===== config.mk =====
export PLATFORM = asap7
export DESIGN_NAME = cpu_host_loader_flat
export DESIGN_NICKNAME = d
export VERILOG_FILES = /design/src/rtl/cpu_host_loader_if.sv /design/src/rtl/cpu_host_loader.sv /design/src/flat_wrapper.sv
export SDC_FILE = /design/constraint.sdc
export NUM_CORES = 1
export LEC_CHECK = 0
export BUFFER_PORTS_ARGS = -buffer_cell BUFx2_ASAP7_75t_R
export CELL_PAD_IN_SITES_DETAIL_PLACEMENT = 1
export CELL_PAD_IN_SITES_GLOBAL_PLACEMENT = 1
export CORE_MARGIN = 1.2
export CORE_UTILIZATION = 42
export CORNER = BC
export DETAILED_ROUTE_END_ITERATION = 6
export GPL_ROUTABILITY_DRIVEN = 0
export MAX_ROUTING_LAYER = M5
export PLACE_DENSITY = 0.85
export SLEW_MARGIN = 30
export SYNTH_ARGS = -nofsm -noshare
export SYNTH_HDL_FRONTEND = slang
export SYNTH_SLANG_ARGS = --single-unit

===== constraint.sdc =====
# times in ps, capacitances in fF
create_clock -name clk -period 365 [get_ports clk]
set_input_delay 54.75 -clock clk [delete_from_list [all_inputs] [get_ports clk]]
set_output_delay 54.75 -clock clk [all_outputs]
set_load 5 [all_outputs]

===== src/rtl/cpu_host_loader_if.sv =====
// Host-side load/dump stream bundle for cpu_host_loader.
// Ports (signals): in_valid/in_data/in_ready carry the load
// stream toward the loader; out_valid/out_data/out_last/out_ready
// carry the dump stream back to the host.
// master = host side, slave = loader side.
interface cpu_host_loader_if #(
    parameter int DATA_W = 32
);
    logic              in_valid;
    logic [DATA_W-1:0] in_data;
    logic              in_ready;
    logic              out_valid;
    logic [DATA_W-1:0] out_data;
    logic              out_last;
    logic              out_ready;

    modport master (
        output in_valid, in_data, out_ready,
        input  in_ready, out_valid, out_data, out_last
    );

    modport slave (
        input  in_valid, in_data, out_ready,
        output in_ready, out_valid, out_data, out_last
    );
endinterface


===== src/rtl/cpu_host_loader.sv =====
// Host-side loader: streams program/data words into the CPU
// memories under reset, runs the CPU, then dumps a data window.
// Ports:
//   clk, rst            clock, synchronous active-high reset
//   start               begin a session (IDLE/DONE only)
//   prog_len, data_len  words to load (clamped to 1024)
//   dump_base, dump_len readback window (address wraps)
//   host                load/dump valid-ready streams (slave)
//   cpu_*               CPU reset and memory write/read port
//   busy, finished      session status
//   timed_out           run ended by MAX_CYCLES
//   cycle_count         RUN cycles seen with cpu_done=0
module cpu_host_loader #(
    parameter int ADDR_W     = 10,
    parameter int DATA_W     = 32,
    parameter int MAX_CYCLES = 100000
) (
    input  logic              clk,
    input  logic              rst,
    input  logic              start,
    input  logic [ADDR_W:0]   prog_len,
    input  logic [ADDR_W:0]   data_len,
    input  logic [ADDR_W-1:0] dump_base,
    input  logic [ADDR_W:0]   dump_len,
    cpu_host_loader_if.slave  host,
    output logic              cpu_rst,
    output logic              cpu_we_ins,
    output logic [ADDR_W-1:0] cpu_add_ins,
    output logic [DATA_W-1:0] cpu_input_ins,
    output logic              cpu_we_data,
    output logic [ADDR_W-1:0] cpu_add_data,
    output logic [DATA_W-1:0] cpu_input_data,
    input  logic [DATA_W-1:0] cpu_out,
    input  logic              cpu_done,
    output logic              busy,
    output logic              finished,
    output logic              timed_out,
    output logic [31:0]       cycle_count
);

    localparam logic [ADDR_W:0] DEPTH = {1'b1, {ADDR_W{1'b0}}};

    typedef enum logic [2:0] {
        S_IDLE,
        S_LOAD_INS,
        S_LOAD_DATA,
        S_RUN,
        S_DUMP,
        S_DONE
    } state_t;

    state_t          state;
    logic            wr_flush;
    logic [ADDR_W:0] idx;
    logic [ADDR_W:0] p_len;
    logic [ADDR_W:0] d_len;
    logic [ADDR_W:0] u_len;
    logic [ADDR_W-1:0] base;

    function automatic logic [ADDR_W:0] clamp_len(
        input logic [ADDR_W:0] v
    );
        return (v > DEPTH) ? DEPTH : v;
    endfunction

    logic loading;
    logic dumping;
    logic in_hs;
    logic out_hs;
    logic ins_last;
    logic dat_last;
    logic dmp_last;

    assign loading  = (state == S_LOAD_INS) ||
                      (state == S_LOAD_DATA);
    assign dumping  = (state == S_DUMP);

    // Ready drops while the last load write drains, so the
    // CPU stays in reset for the full final write pulse.
    assign host.in_ready  = loading && !wr_flush;
    assign host.out_valid = dumping;
    assign host.out_data  = dumping ? cpu_out : '0;
    assign host.out_last  = dumping && dmp_last;

    assign in_hs  = host.in_valid && host.in_ready;
    assign out_hs = host.out_valid && host.out_ready;

    assign ins_last = (idx == p_len - 1'b1);
    assign dat_last = (idx == d_len - 1'b1);
    assign dmp_last = (idx == u_len - 1'b1);

    assign cpu_rst  = !((state == S_RUN) || dumping);
    assign busy     = (state != S_IDLE) && (state != S_DONE);
    assign finished = (state == S_DONE);

    always_ff @(posedge clk) begin
        if (rst) begin
            state          <= S_IDLE;
            wr_flush       <= 1'b0;
            idx            <= '0;
            p_len          <= '0;
            d_len          <= '0;
            u_len          <= '0;
            base           <= '0;
            cycle_count    <= '0;
            timed_out      <= 1'b0;
            cpu_we_ins     <= 1'b0;
            cpu_add_ins    <= '0;
            cpu_input_ins  <= '0;
            cpu_we_data    <= 1'b0;
            cpu_add_data   <= '0;
            cpu_input_data <= '0;
        end else begin
            cpu_we_ins  <= 1'b0;
            cpu_we_data <= 1'b0;
            if (wr_flush) begin
                wr_flush <= 1'b0;
                state    <= S_RUN;
            end else begin
                unique case (state)
                    S_IDLE, S_DONE: begin
                        if (start) begin
                            p_len       <= clamp_len(prog_len);
                            d_len       <= clamp_len(data_len);
                            u_len       <= clamp_len(dump_len);
                            base        <= dump_base;
                            idx         <= '0;
                            cycle_count <= '0;
                            timed_out   <= 1'b0;
                            if (prog_len != '0)
                                state <= S_LOAD_INS;
                            else if (data_len != '0)
                                state <= S_LOAD_DATA;
                            else
                                state <= S_RUN;
                        end
                    end
                    S_LOAD_INS: begin
                        if (in_hs) begin
                            cpu_we_ins    <= 1'b1;
                            cpu_add_ins   <= idx[ADDR_W-1:0];
                            cpu_input_ins <= host.in_data;
                            if (ins_last) begin
                                idx <= '0;
                                if (d_len != '0)
                                    state <= S_LOAD_DATA;
                                else
                                    wr_flush <= 1'b1;
                            end else begin
                                idx <= idx + 1'b1;
                            end
                        end
                    end
                    S_LOAD_DATA: begin
                        if (in_hs) begin
                            cpu_we_data    <= 1'b1;
                            cpu_add_data   <= idx[ADDR_W-1:0];
                            cpu_input_data <= host.in_data;
                            if (dat_last) begin
                                idx      <= '0;
                                wr_flush <= 1'b1;
                            end else begin
                                idx <= idx + 1'b1;
                            end
                        end
                    end
                    S_RUN: begin
                        if (cpu_done) begin
                            idx          <= '0;
                            cpu_add_data <= base;
                            if (u_len != '0)
                                state <= S_DUMP;
                            else
                                state <= S_DONE;
                        end else begin
                            cycle_count <= cycle_count + 32'd1;
                            if (cycle_count ==
                                32'(MAX_CYCLES - 1)) begin
                                timed_out <= 1'b1;
                                state     <= S_DONE;
                            end
                        end
                    end
                    S_DUMP: begin
                        // Address is base+idx; ADDR_W-bit add wraps.
                        if (out_hs) begin
                            if (dmp_last) begin
                                state <= S_DONE;
                            end else begin
                                idx          <= idx + 1'b1;
                                cpu_add_data <= cpu_add_data + 1'b1;
                            end
                        end
                    end
                    default: state <= S_IDLE;
                endcase
            end
        end
    end

endmodule


===== src/flat_wrapper.sv =====
// flat-port wrapper written by rule: the top's interface ports become plain ports
module cpu_host_loader_flat 
#(
    parameter int ADDR_W     = 10,
    parameter int DATA_W     = 32,
    parameter int MAX_CYCLES = 100000
)
  (clk, rst, start, prog_len, data_len, dump_base, dump_len, cpu_rst, cpu_we_ins, cpu_add_ins, cpu_input_ins, cpu_we_data, cpu_add_data, cpu_input_data, cpu_out, cpu_done, busy, finished, timed_out, cycle_count, host_in_valid, host_in_data, host_out_ready, host_in_ready, host_out_valid, host_out_data, host_out_last);
  cpu_host_loader_if #(.DATA_W(DATA_W)) host_i ();
  input  logic clk;
  input  logic rst;
  input  logic start;
  input  logic [ADDR_W:0] prog_len;
  input  logic [ADDR_W:0] data_len;
  input  logic [ADDR_W-1:0] dump_base;
  input  logic [ADDR_W:0] dump_len;
  output logic cpu_rst;
  output logic cpu_we_ins;
  output logic [ADDR_W-1:0] cpu_add_ins;
  output logic [DATA_W-1:0] cpu_input_ins;
  output logic cpu_we_data;
  output logic [ADDR_W-1:0] cpu_add_data;
  output logic [DATA_W-1:0] cpu_input_data;
  input  logic [DATA_W-1:0] cpu_out;
  input  logic cpu_done;
  output logic busy;
  output logic finished;
  output logic timed_out;
  output logic [31:0] cycle_count;
  input wire logic [$bits(host_i.in_valid)-1:0] host_in_valid;
  input wire logic [$bits(host_i.in_data)-1:0] host_in_data;
  input wire logic [$bits(host_i.out_ready)-1:0] host_out_ready;
  output wire logic [$bits(host_i.in_ready)-1:0] host_in_ready;
  output wire logic [$bits(host_i.out_valid)-1:0] host_out_valid;
  output wire logic [$bits(host_i.out_data)-1:0] host_out_data;
  output wire logic [$bits(host_i.out_last)-1:0] host_out_last;
  assign host_i.in_valid = host_in_valid;
  assign host_i.in_data = host_in_data;
  assign host_i.out_ready = host_out_ready;
  assign host_in_ready = host_i.in_ready;
  assign host_out_valid = host_i.out_valid;
  assign host_out_data = host_i.out_data;
  assign host_out_last = host_i.out_last;
  cpu_host_loader #(.ADDR_W(ADDR_W), .DATA_W(DATA_W), .MAX_CYCLES(MAX_CYCLES)) u_core (.clk(clk), .rst(rst), .start(start), .prog_len(prog_len), .data_len(data_len), .dump_base(dump_base), .dump_len(dump_len), .host(host_i), .cpu_rst(cpu_rst), .cpu_we_ins(cpu_we_ins), .cpu_add_ins(cpu_add_ins), .cpu_input_ins(cpu_input_ins), .cpu_we_data(cpu_we_data), .cpu_add_data(cpu_add_data), .cpu_input_data(cpu_input_data), .cpu_out(cpu_out), .cpu_done(cpu_done), .busy(busy), .finished(finished), .timed_out(timed_out), .cycle_count(cycle_count));
endmodule

# Word level (Yosys, flattened, before mapping)
# Cells that the tools add are included.
[op_classes]
add_sub_neg = 6
order_cmp = 3
eq_ne = 30
n_mux = 45
bitwise = 3
n_reduce_logical = 31
[ops]
columns = ["cell", "count"]
rows = [
  ["$mux W11", 11],
  ["$mux W32", 3],
  ["$pmux W32 S2", 1],
  ["$pmux W11 S5", 1],
  ["$reduce_bool A11 Y1", 4],
  ["$mux W10", 4],
  ["$eq A11 B11 Y1", 3],
  ["$gt A11 B11 Y1 const B", 3],
  ["$sub A11 B1 Y11 const B", 3],
  ["$add A32 B1 Y32 const B", 1],
  ["$eq A32 B17 Y1 const B", 1],
  ["$pmux W10 S3", 1],
  ["$mux W3", 9],
  ["$reduce_and A8 Y1", 3],
  ["$ne A2 B2 Y1 const B", 8],
  ["$pmux W3 S5", 1],
  ["$ne A3 B2 Y1 const B", 4],
  ["$add A11 B1 Y11 const B", 1],
  ["$mux W1", 11],
  ["$add A10 B1 Y10 const B", 1],
  ["$reduce_and A3 Y1", 3],
  ["$ne A2 B1 Y1 const B", 4],
  ["$eq A3 B2 Y1 const B", 2],
  ["$eq A3 B3 Y1 const B", 2],
  ["19 further kinds", 33],
]
[word_totals]
regBits = 177
in_bits = 113
output_inout_bits = 157
wordCells = 134

# Depth between registers and ports, before layout
# Gate-level depths: netlist of run 1.
[logic_depth]
word_depth = 7
ltp_mapped = 11
depth_no_buf = 8

# Worst setup path before layout of run 1
# No wires, ideal clock.
[synth_timing]
path_kind = "reg-to-reg"
from = "register u_core.p_len[0]"
to = "register u_core.idx[10]"
setup_ps = 11.4
arrival_ps = 277.0
t_required_ps = 353.6
setup_slack_ps = 76.6
path_stages_with_launch = 10
n_path_buf = 1
synth_period_minus_slack_ps = 288.4
cell_sequence = "DFFHQNx1 -> AND4x1 -> AND4x1 -> XNOR2x2 -> OR5x1 -> OA31x2 -> AOI211x1 -> BUFx2 -> OA31x2 -> OAI22x1"
[synth_between]
elab_chain_cells = 5
[synth_rtl]
columns = ["item", "line", "source"]
rows = [
  ["start: declaration", "cpu_host_loader.sv:55", "logic [ADDR_W:0] p_len;"],
  ["start signal: assignment", "cpu_host_loader.sv:123", "p_len <= clamp_len(prog_len);"],
  ["$sub A11 B1 Y11", "cpu_host_loader.sv:88", "assign ins_last = (idx == p_len - 1'b1);"],
  ["$eq A11 B11 Y1", "cpu_host_loader.sv:88", ""],
  ["$mux W11", "cpu_host_loader.sv:143", "if (ins_last) begin"],
  ["$mux W11", "cpu_host_loader.sv:139", "if (in_hs) begin"],
  ["$pmux W11 S5", "cpu_host_loader.sv:120", "unique case (state)"],
  ["end signal: assignment", "cpu_host_loader.sv:150", "idx <= idx + 1'b1;"],
  ["end signal: assignment", "cpu_host_loader.sv:163", "idx <= idx + 1'b1;"],
  ["end signal: assignment", "cpu_host_loader.sv:190", "idx <= idx + 1'b1;"],
  ["end: declaration", "cpu_host_loader.sv:54", "logic [ADDR_W:0] idx;"],
]
# Every way passes these cells. The select of a mux whose other input is x is not followed.
# A chain may end at the register's enable or synchronous reset.

# Worst setup path after layout of run 1
[layout_timing]
from = "register u_core.u_len[1]"
to = "output host_out_last"
[layout_between]
elab_chain_cells = 3
[layout_rtl]
columns = ["item", "line", "source"]
rows = [
  ["start: declaration", "cpu_host_loader.sv:57", "logic [ADDR_W:0] u_len;"],
  ["start signal: assignment", "cpu_host_loader.sv:125", "u_len <= clamp_len(dump_len);"],
  ["$sub A11 B1 Y11", "cpu_host_loader.sv:90", "assign dmp_last = (idx == u_len - 1'b1);"],
  ["$eq A11 B11 Y1", "cpu_host_loader.sv:90", ""],
  ["$logic_and A1 B1 Y1", "cpu_host_loader.sv:83", "assign host.out_last = dumping && dmp_last;"],
  ["end: declaration", "flat_wrapper.sv:36", "output wire logic [$bits(host_i.out_last)-1:0] host_out_last;"],
]
# Every way passes these cells.

==> results of run 1 <==
worst max path at each step:
stage	to	cells after the start
finish	host_out_last	6
detailed placement	u_core.cpu_add_data[9]	8
floorplan	u_core.idx[10]	9
CTS	host_out_last	6
global route	host_out_last	6
global placement	u_core.cpu_add_data[9]	8
layout make-up:
class	count	area, sq um
clock inverter	14	3.38
inverter	146	6.40
multi-input combinational	692	74.7
clock buffer	18	3.81
sequential	177	51.6
timing repair buffer	284	20.9
fill	2250	159
tap	132	3.85
logic make-up (layout without fill, tap and decap cells):
| family | count (synthesis) | after routing | share of synthesized area, % |
|---|---|---|---|
| buffers and inverters | 233 | 462 | 9.39 |
| DFF | 177 | 177 | 37.0 |
| xor gates and xnor gates | 70 | 70 | 8.06 |
| AOI/OAI and AO/OA | 290 | 290 | 23.6 |
| and+or+nand+nor | 332 | 332 | 21.9 |
report_power, final:
| group | total (uW) | switching, uW | leakage [uW] | internal (uW) |
|---|---|---|---|---|
| clock | 691 | 355 | 0.00524 | 336 |
| sequential | 1030 | 95.1 | 0.0290 | 937 |
| combinational | 1270 | 667 | 0.0747 | 601 |
| total | 2990 | 1120 | 0.109 | 1880 |
sequential cells by signal (all words and copies together), names as in the netlist, 10 cells and up:
name / count
u_core.idx: 11
u_core.u_len: 11
u_core.cycle_count: 32
u_core.base: 10
u_core.cpu_add_data: 10
u_core.d_len: 11
u_core.cpu_add_ins: 10
u_core.cpu_input_data: 32
u_core.cpu_input_ins: 32
u_core.p_len: 11
Yosys cell counts, types with 34 or more instances:
| cell | count |
|---|---|
| DFFHQNx1_ASAP7_75t_R | 177 |
| INVx1_ASAP7_75t_R | 146 |
| OA211x2_ASAP7_75t_R | 102 |
| AO21x1_ASAP7_75t_R | 85 |
| BUFx2_ASAP7_75t_R | 82 |
| NAND2x1_ASAP7_75t_R | 65 |
| AND3x1_ASAP7_75t_R | 64 |
| AND2x2_ASAP7_75t_R | 54 |
| XNOR2x2_ASAP7_75t_R | 52 |
| NOR2x1_ASAP7_75t_R | 40 |
| OA21x2_ASAP7_75t_R | 38 |
| OR3x1_ASAP7_75t_R | 34 |
critical path: stages, from the launching register on:
cell	delay, ps
DFFHQNx1_ASAP7_75t_R	57
AND4x2_ASAP7_75t_R	42
AND4x2_ASAP7_75t_R	32
XNOR2x1_ASAP7_75t_R	17
AND4x1_ASAP7_75t_R	26
AND4x1_ASAP7_75t_R	33
BUFx2_ASAP7_75t_R	24
through the flow:
| stage | setup slack (ps) | std cells |
|---|---|---|
| CTS | 7.51 | 1463 |
| detailed placement | 59.4 | 1431 |
| global route | 0.770 | 1463 |
| finish | 9.34 | 1463 |
| floorplan | 76.6 | 1102 |
| global placement | 64.1 | 1431 |
metal layers:
| layer | track usage [%] | up-vias |
|---|---|---|
| M7 | - | - |
| M4 | 3.06 | 158 |
| M3 | 19.5 | 567 |
| M1 | - | 4175 |
| M2 | 23.0 | 5718 |
| M5 | 3.37 | 0 |
| M6 | - | 0 |
==> flow_summary.json, run 1 <==
{
  "holdPathStages": 2,
  "synth_largest_type_area_fraction_pct": 37.0,
  "layout_worst_path_cycle_share_pct": 97.4,
  "grt_pass1_vias": 10262,
  "die_h_um": 20.6,
  "grt_use_total_pct": 13.0,
  "via_count": 10618,
  "totalWireLength_um": 3600,
  "layout.cells.most_common_list": "BUFx2_ASAP7_75t_R (269), DFFHQNx1_ASAP7_75t_R (177), INVx1_ASAP7_75t_R (145)",
  "setup.worst_path.class": "register to output port",
  "post-route-cell-area_sq_um": 165,
  "rr_endpoint": "u_core.cpu_add_data[9]",
  "rrSetupSlack_ps": 56,
  "hold_path_end": "u_core.u_len[10]",
  "initial_standard_cell_utilization_of_the_core_pct": 43.1,
  "insertedDiodeCount": 0,
  "highest_routing_layer_actually_used": "M5",
  "m3_length_um": 1670,
  "hold_wc_path_type": "input port to register",
  "cts_setup_buffers": 0,
  "design_power_total_uw": 2990,
  "power_density_nw_per_um2": 18200,
  "synth_area_sq_um": 139,
  "finalSetupViolCount": 0,
  "layout_min_cycle_time_ps": 356,
  "tritoncts_sink_count": 177,
  "path_clk_slew_ps": 16,
  "dr.pass1.iters": 4,
  "ctsRootBufferMaster": "BUFx4_ASAP7_75t_R",
  "post_drt_wl_per_cell_um": 2.46,
  "final_max_slew_viol_count": 0,
  "yosys_register_bits": 177,
  "vias_per_cell": 7.26,
  "ctsHoldBuffers": 0,
  "synthToLayoutAreaGrowth_pct": 18.1,
  "die_width_um": 20.6,
  "m2_length_um": 1480,
  "critPathCaptureType": "output port",
  "timing.clock.skew_ps": 5.13,
  "first_pass_grt_wire_length_um": 5520,
  "status": "finished clean",
  "post_route_cells_drive_above_1_share_pct": 46.2,
  "maxClockFrequency_mhz": 2810,
  "dpl-instance-area_sq_um": 157,
  "max_slew_margin_pct": 57.1,
  "critical_path_origin": "u_core.u_len[1]",
  "drtAntennaViolNets": 0,
  "maximum_number_of_pins_on_one_net_before_global_route_repair": 59,
  "dpl.hpwl_um": 2710,
  "post_detailed_route_drc_marker_count": 0,
  "layout_commonest_cell": "BUFx2_ASAP7_75t_R",
  "die_area_sq_um": 425,
  "synth.avg_cell_area_sq_um": 0.126,
  "worst_reg2reg_path_startpoint": "u_core.u_len[1]",
  "yosys_most_used_dff": "DFFHQNx1_ASAP7_75t_R",
  "core_area_sq_um": 323,
  "yosys_warnings": 1,
  "async_flop_share_pct": 0,
  "worst-endpoint-arrival_ps": 301,
  "hp_start": "dump_len[10]",
  "path_max_fanout": 7,
  "finish.net_count": 1431,
  "clock_buffers_created_by_tritoncts": 17,
  "ctsHtreeMaxLevel": 4,
  "vdd_ir_drop_max_mv": 5.46,
  "cts_tree": "built",
  "clock_tree.buffer_depth": 2,
  "rsz_0062_raised_after_global_routing": "false",
  "transition_time_of_the_tightest_slew_check_pin_ps": 137,
  "worst_skew_pair.late_latency_ps": 66,
  "yosys.cell_types.count": 36,
  "post_synth_inst_count": 1102,
  "numPortBuffers": 269,
  "worst_r2r_path_depth": 8,
  "std_cell_rows": 66,
  "part_of_the_yosys_area_used_for_sequential_elements_pct": 37.0,
  "setup_tns_ps": 0,
  "final-hold-violation-count": 0,
  "final_util_pct": 50.9,
  "maxcap_viol_count": 0,
  "synth_largest_area_cell": "DFFHQNx1_ASAP7_75t_R",
  "timing.critical_path.from_type": "register",
  "synth_top_cells_by_area": "DFFHQNx1_ASAP7_75t_R (37%), OA211x2_ASAP7_75t_R (8.5%), XNOR2x2_ASAP7_75t_R (6.0%)",
  "routed-wl-m4_um": 292,
  "final.hold.worst_slack_ps": 8.95,
  "dr.first_iter.drc_count": 227,
  "syn_nets": 1215,
  "power.static_leakage_uw": 0.109,
  "required_time_of_the_worst_setup_path_ps": 310,
  "cts.repair.resized": 0,
  "io-pin-count": 270,
  "globalRoute.totalOverflow": 0
}
No activity file was read; power rests on OpenSTA's default activity.
==> inputs of run 2 (changes only) <==
--- a/config.mk
+++ b/config.mk
@@ -5,16 +5,17 @@
 export SDC_FILE = /design/constraint.sdc
 export NUM_CORES = 1
 export LEC_CHECK = 0
+export ABC_AREA = 1
 export BUFFER_PORTS_ARGS = -buffer_cell BUFx2_ASAP7_75t_R
+export CAP_MARGIN = 20
 export CELL_PAD_IN_SITES_DETAIL_PLACEMENT = 1
 export CELL_PAD_IN_SITES_GLOBAL_PLACEMENT = 1
 export CORE_MARGIN = 1.2
-export CORE_UTILIZATION = 42
+export CORE_UTILIZATION = 43
 export CORNER = BC
 export DETAILED_ROUTE_END_ITERATION = 6
 export GPL_ROUTABILITY_DRIVEN = 0
-export MAX_ROUTING_LAYER = M5
-export PLACE_DENSITY = 0.85
+export PLACE_DENSITY = 0.86
 export SLEW_MARGIN = 30
 export SYNTH_ARGS = -nofsm -noshare
 export SYNTH_HDL_FRONTEND = slang
==> run 2 against run 1 <==
Cell area increased by 14%; routed wire length increased by 16%; register-to-register slack improved by 8 ps; worst hold slack got worse by 4.9 ps; sequential share of layout area decreased by 3.7 points; highest routed layer is now M6; cell count increased by 19%; utilization increased by 1.1 points; die area increased by 8.2%.
==> flow_summary.json, run 2 <==
{
  "status": "finished clean",
  "yosys_warnings": 1,
  "final.hold.worst_slack_ps": 4.01,
  "layout_worst_path_cycle_share_pct": 97.4,
  "rsz_0062_raised_after_global_routing": "true",
  "design_power_total_uw": 3890,
  "dpl.hpwl_um": 3130,
  "dr.first_iter.drc_count": 189,
  "yosys_register_bits": 177,
  "post_drt_wl_per_cell_um": 2.40,
  "synth_largest_type_area_fraction_pct": 33.1,
  "routed-wl-m4_um": 426,
  "numPortBuffers": 269,
  "setup.worst_path.class": "register to output port",
  "insertedDiodeCount": 0,
  "die_area_sq_um": 460,
  "final_cell_count_no_fill": 1741,
  "vias_per_cell": 7.03,
  "place.detailed.instances": 1670,
  "yosysMostFrequentCell": "INVx1_ASAP7_75t_R",
  "first_pass_grt_wire_length_um": 6260,
  "finalSetupViolCount": 0,
  "vdd_ir_drop_max_mv": 6.35,
  "post_detailed_route_drc_marker_count": 0,
  "final.setup.worst_slack_ps": 9.55,
  "initial_standard_cell_utilization_of_the_core_pct": 43.4,
  "synthToLayoutAreaGrowth_pct": 19.9,
  "power.static_leakage_uw": 0.123,
  "async_flop_share_pct": 0,
  "m2_length_um": 1630,
  "synth_top_cells_by_area": "DFFHQNx1_ASAP7_75t_R (33%), OA21x2_ASAP7_75t_R (11%), NOR2x1_ASAP7_75t_R (6.5%)",
  "worst_skew_pair.late_latency_ps": 66,
  "die_width_um": 21.5,
  "crit_path_max_incr_delay_ps": 50,
  "detailedPlace.worstSlack_ps": 38.3,
  "dominant_cell_type_by_count_on_the_critical_path": "NAND2x1_ASAP7_75t_R",
  "num-fill-cells": 2595,
  "yosys.cell_types.count": 37,
  "dr.pass1.iters": 4,
  "required_time_of_the_worst_setup_path_ps": 310,
  "layout.cells.most_common_list": "BUFx2_ASAP7_75t_R (297), INVx1_ASAP7_75t_R (215), DFFHQNx1_ASAP7_75t_R (172)",
  "post_route_cells_drive_above_1_share_pct": 43.7,
  "worstPathCellList": "NAND2x2, NOR2x2, NAND3x2, BUFx3, NAND2x1, NAND2x1, NOR2x1, NAND2x1, NOR3x1, NAND2x1, NOR2x1, BUFx2",
  "clock_buffers_created_by_tritoncts": 17,
  "yosys_most_used_dff": "DFFHQNx1_ASAP7_75t_R",
  "die_h_um": 21.5,
  "post_synth_most_frequent_cells": "INVx1_ASAP7_75t_R (216), DFFHQNx1_ASAP7_75t_R (177), OA21x2_ASAP7_75t_R (170)",
  "clock_tree.buffer_depth": 2,
  "hold_wc_path_type": "input port to register",
  "maximum_number_of_pins_on_one_net_before_global_route_repair": 44,
  "final-hold-violation-count": 0,
  "path_max_fanout": 5,
  "dpl-instance-area_sq_um": 177,
  "grt_use_total_pct": 10.7,
  "post-route-cell-area_sq_um": 187,
  "post_synth_inst_count": 1305,
  "worst-endpoint-arrival_ps": 301,
  "core_area_sq_um": 359,
  "path_clk_slew_ps": 16,
  "maxcap_viol_count": 0,
  "crit_slowest_cell": "DFFHQNx2_ASAP7_75t_R",
  "synth.avg_cell_area_sq_um": 0.120,
  "maxClockFrequency_mhz": 2810,
  "globalRoute.totalOverflow": 0,
  "syn_nets": 1418,
  "transition_time_of_the_tightest_slew_check_pin_ps": 109,
  "power_density_nw_per_um2": 20800,
  "part_of_the_yosys_area_used_for_sequential_elements_pct": 33.1,
  "ctsRootBufferMaster": "BUFx4_ASAP7_75t_R",
  "critPathCaptureType": "output port",
  "synth_area_sq_um": 156,
  "timing.critical_path.from_type": "register",
  "finish.net_count": 1701,
  "timing.clock.skew_ps": 5.47,
  "via_count": 12238,
  "ctsHtreeMaxLevel": 4,
  "final_max_slew_viol_count": 0,
  "max_slew_margin_pct": 65.8,
  "std_cell_rows": 70,
  "top_regs": "u_core.cpu_input_data: 32 flops, u_core.cpu_input_ins: 32 flops, u_core.cycle_count: 32 flops",
  "io-pin-count": 270,
  "m3_length_um": 2020,
  "tritoncts_sink_count": 177,
  "drtAntennaViolNets": 0,
  "layout_min_cycle_time_ps": 355,
  "grt_pass1_vias": 11738,
  "layout_commonest_cell": "BUFx2_ASAP7_75t_R",
  "synth_largest_area_cell": "DFFHQNx1_ASAP7_75t_R",
  "cts_tree": "built",
  "rrSetupSlack_ps": 64,
  "totalWireLength_um": 4180
}
## run 2: cell types whose count changed after synthesis, sizes merged, moves of 42 or more
cell,delta
AOI21,+55
INV,+76
NAND2,+42
NOR2,+79
OA21,+132
OA211,-80
## run 2: final timing paths
path                                            start                     to  cells after the start
worst max-delay path                  u_core.u_len[3]          host_out_last                     12
worst min-delay path                     dump_base[6]         u_core.base[6]                      2
worst max register to register        u_core.u_len[3]          u_core.idx[8]                     13
worst min register to register  u_core.cpu_add_ins[8]  u_core.cpu_add_ins[8]                      1
## run 2: area by class of cell
class,instances,area [sq um],area share [%]
timing repair buffer,331,24.8,13.2
sequential,177,51.7,27.6
clock inverter,13,2.87,1.54
clock buffer,19,4.24,2.27
tap,140,4.08,2.18
multi-input combinational,839,89.6,47.9
inverter,222,9.81,5.25
## run 2: timing repair
action                                  in CTS  in global routing
cloned                                       0                  0
hold buffers                                 1                 27
gates resized for setup                      5                  4
setup buffers                                6                  5
pin swaps                                    2                  1
endpoints found under the setup margin       1                 33
endpoints found under the hold margin        1                 42
## run 2: logic make-up (layout without fill, tap and decap cells)
group / Yosys count / after routing / synth area share (%)
and+or+nand+nor: 413 / 413 / 26.0
DFF: 177 / 177 / 33.1
xor gates and xnor gates: 48 / 48 / 4.94
buffers and inverters: 289 / 585 / 9.63
AOI/OAI and AO/OA: 378 / 378 / 26.3
## run 2: where the power goes
part           internal, uW  leakage, uW  switching [uW]
Combinational           884       0.0883            1190
Sequential              968       0.0292             124
Clock                   372      0.00567             358
Total                  2220        0.123            1670
## run 2: routing by layer
| metal | vias up | GRT usage [%] | share of wire, % |
|---|---|---|---|
| M1 | 4788 | - | - |
| M2 | 6642 | 24.3 | 39 |
| M3 | 701 | 21.8 | 48 |
| M4 | 105 | 3.53 | 10 |
| M5 | 2 | 2.00 | 2.2 |
| M6 | 0 | 0 | 0.024 |
| M7 | - | 0 | 0 |
## run 2: metrics by stage
| stage | utilization, % | setup TNS [ps] |
|---|---|---|
| floorplan | - | 0 |
| global placement | 49.2 | 0 |
| detailed placement | 49.2 | 0 |
| CTS | 51.4 | 0 |
| global route | 52.1 | -4.85 |
| finish | 52.1 | 0 |
## run 2: critical path, delay by kind of cell, from the launching register on
family                 cells  cell delay, ps
AND/OR/NAND/NOR           10             141
buffers and inverters      2              40
flip-flops                 1              50
==> inputs of run 3 (changes only) <==
--- a/config.mk
+++ b/config.mk
@@ -10,6 +10,7 @@
 export CAP_MARGIN = 20
 export CELL_PAD_IN_SITES_DETAIL_PLACEMENT = 1
 export CELL_PAD_IN_SITES_GLOBAL_PLACEMENT = 1
+export CORE_ASPECT_RATIO = 0.7
 export CORE_MARGIN = 1.2
 export CORE_UTILIZATION = 43
 export CORNER = BC
==> run 3 against run 2 <==
Worst hold slack better by 1.8 ps; sequential cell count is the same; total power is 4.8% higher; critical path depth down 1; highest routed layer is now M5; sequential power is essentially flat; register-to-register slack worse by 7 ps; setup slack better by 3.0 ps; largest cell class unchanged.
==> flow_summary.json, run 3 (synthesized netlist as in run 2, its figures left out) <==
{
  "die_width_um": 25.2,
  "worst_r2r_path_depth": 14,
  "finalSetupViolCount": 0,
  "required_time_of_the_worst_setup_path_ps": 310,
  "path_clk_slew_ps": 15,
  "m3_length_um": 1910,
  "max_slew_margin_pct": 45.9,
  "vdd_ir_drop_max_mv": 6.97,
  "status": "finished clean",
  "layout_min_cycle_time_ps": 352,
  "die_area_sq_um": 462,
  "totalWireLength_um": 4200,
  "clock_tree.buffer_depth": 2,
  "detailedPlace.worstSlack_ps": 36.5,
  "timing.clock.skew_ps": 7.16,
  "core_area_sq_um": 355,
  "tritoncts_sink_count": 177,
  "globalRoute.totalOverflow": 0,
  "crit_slowest_cell": "DFFHQNx2_ASAP7_75t_R",
  "finish.net_count": 1670,
  "vias_per_cell": 7.26,
  "post_drt_wl_per_cell_um": 2.49,
  "path_max_fanout": 5,
  "worst_skew_pair.late_latency_ps": 63,
  "std_cell_rows": 58,
  "worst-endpoint-arrival_ps": 298,
  "critPathCaptureType": "output port",
  "holdPathStages": 2,
  "crit_path_max_incr_delay_ps": 53,
  "dr.pass1.iters": 4,
  "ctsRootBufferMaster": "BUFx8_ASAP7_75t_R",
  "power.static_leakage_uw": 0.124,
  "design_power_total_uw": 4080,
  "grt_use_total_pct": 10.8,
  "maximum_number_of_pins_on_one_net_before_global_route_repair": 66,
  "numPortBuffers": 269,
  "transition_time_of_the_tightest_slew_check_pin_ps": 173,
  "first_pass_grt_wire_length_um": 6360,
  "top_regs": "u_core.cpu_input_data: 32 flops, u_core.cpu_input_ins: 32 flops, u_core.cycle_count: 32 flops",
  "m2_length_um": 1690,
  "die_h_um": 18.3,
  "final.setup.worst_slack_ps": 12.6,
  "cts_tree": "built",
  "layout.cells.most_common_list": "BUFx2_ASAP7_75t_R (269), INVx1_ASAP7_75t_R (215), DFFHQNx1_ASAP7_75t_R (173)",
  "post_route_cells_drive_above_1_share_pct": 42.5,
  "routed-wl-m4_um": 449,
  "ctsHoldBuffers": 0,
  "drtAntennaViolNets": 0,
  "insertedDiodeCount": 0,
  "maxcap_viol_count": 0,
  "final.hold.worst_slack_ps": 5.82,
  "hold_wc_path_type": "input port to register",
  "ctsHtreeMaxLevel": 4,
  "io-pin-count": 270,
  "synthToLayoutAreaGrowth_pct": 19.4,
  "maxClockFrequency_mhz": 2840,
  "dr.first_iter.drc_count": 206,
  "setup.worst_path.class": "register to output port",
  "grt_pass1_vias": 11607,
  "via_count": 12235,
  "clock_buffers_created_by_tritoncts": 17,
  "post_detailed_route_drc_marker_count": 0,
  "final_max_slew_viol_count": 0,
  "final-hold-violation-count": 0,
  "initial_standard_cell_utilization_of_the_core_pct": 43.9,
  "timing.critical_path.from_type": "register",
  "worstPathCellList": "NAND2x2, NOR2x2, BUFx3, AOI21x1, NOR2x1, XOR2x2, NAND2x1, NOR3x1, NAND2x1, NOR2x1, BUFx2",
  "layout_commonest_cell": "BUFx2_ASAP7_75t_R",
  "power_density_nw_per_um2": 21900,
  "dpl.hpwl_um": 3160,
  "layout_worst_path_cycle_share_pct": 96.6
}
-- run 3: metrics by stage --
stage / instances / area, sq um / TNS, ps / utilization (%)
final: 1686 / 186 / 0 / 52.5
after global routing: 1686 / 186 / -0.353 / 52.5
after CTS: 1680 / 186 / 0 / 52.3
after detailed placement: 1642 / 176 / 0 / 49.5
after global placement: 1642 / 176 / 0 / 49.5
after floorplan: 1305 / 156 / 0 / -
-- run 3: worst paths after layout --
check	end	startpoint	slack, ps
max	host_out_last	u_core.u_len[0]	13
min	u_core.base[7]	dump_base[7]	6
max reg2reg	u_core.idx[8]	u_core.u_len[0]	58
min reg2reg	u_core.cpu_add_ins[8]	u_core.cpu_add_ins[8]	37
-- run 3: worst max-delay path, delay by kind of cell (launching register included) --
| family | cells | cell delay [ps] |
|---|---|---|
| AND/OR/NAND/NOR | 7 | 105 |
| flip-flops | 1 | 53 |
| buffers and inverters | 2 | 43 |
| XOR/XNOR | 1 | 23 |
| AO/OA/AOI/OAI | 1 | 10 |
-- run 3: per-layer routing --
metal | vias up | part of all wire [%] | GRT usage, %
M4 | 160 | 11 | 4.30
M1 | 4725 | - | -
M7 | - | 0 | 0
M6 | 0 | 0 | 0
M5 | 0 | 3.4 | 2.79
M3 | 696 | 46 | 20.8
M2 | 6654 | 40 | 24.8
-- run 3: repair_timing --
action	CTS	global route
pin swaps	2	1
setup endpoints to repair	1	18
gates resized for setup	5	2
setup buffers	6	6
-- run 3: where the power goes --
group	internal (uW)	switching (uW)
Sequential	970	131
Combinational	885	1190
Clock	500	402
-- run 3: layout make-up --
type                    instances  area (sq um)
fillers                      2544           169
multi-input cells             839          89.6
flip-flops and latches        177          51.7
repair buffers                300          22.6
inverters                     222          9.81
clock buffers                  18          5.74
clock inverters                14          3.51
well taps                     116          3.38
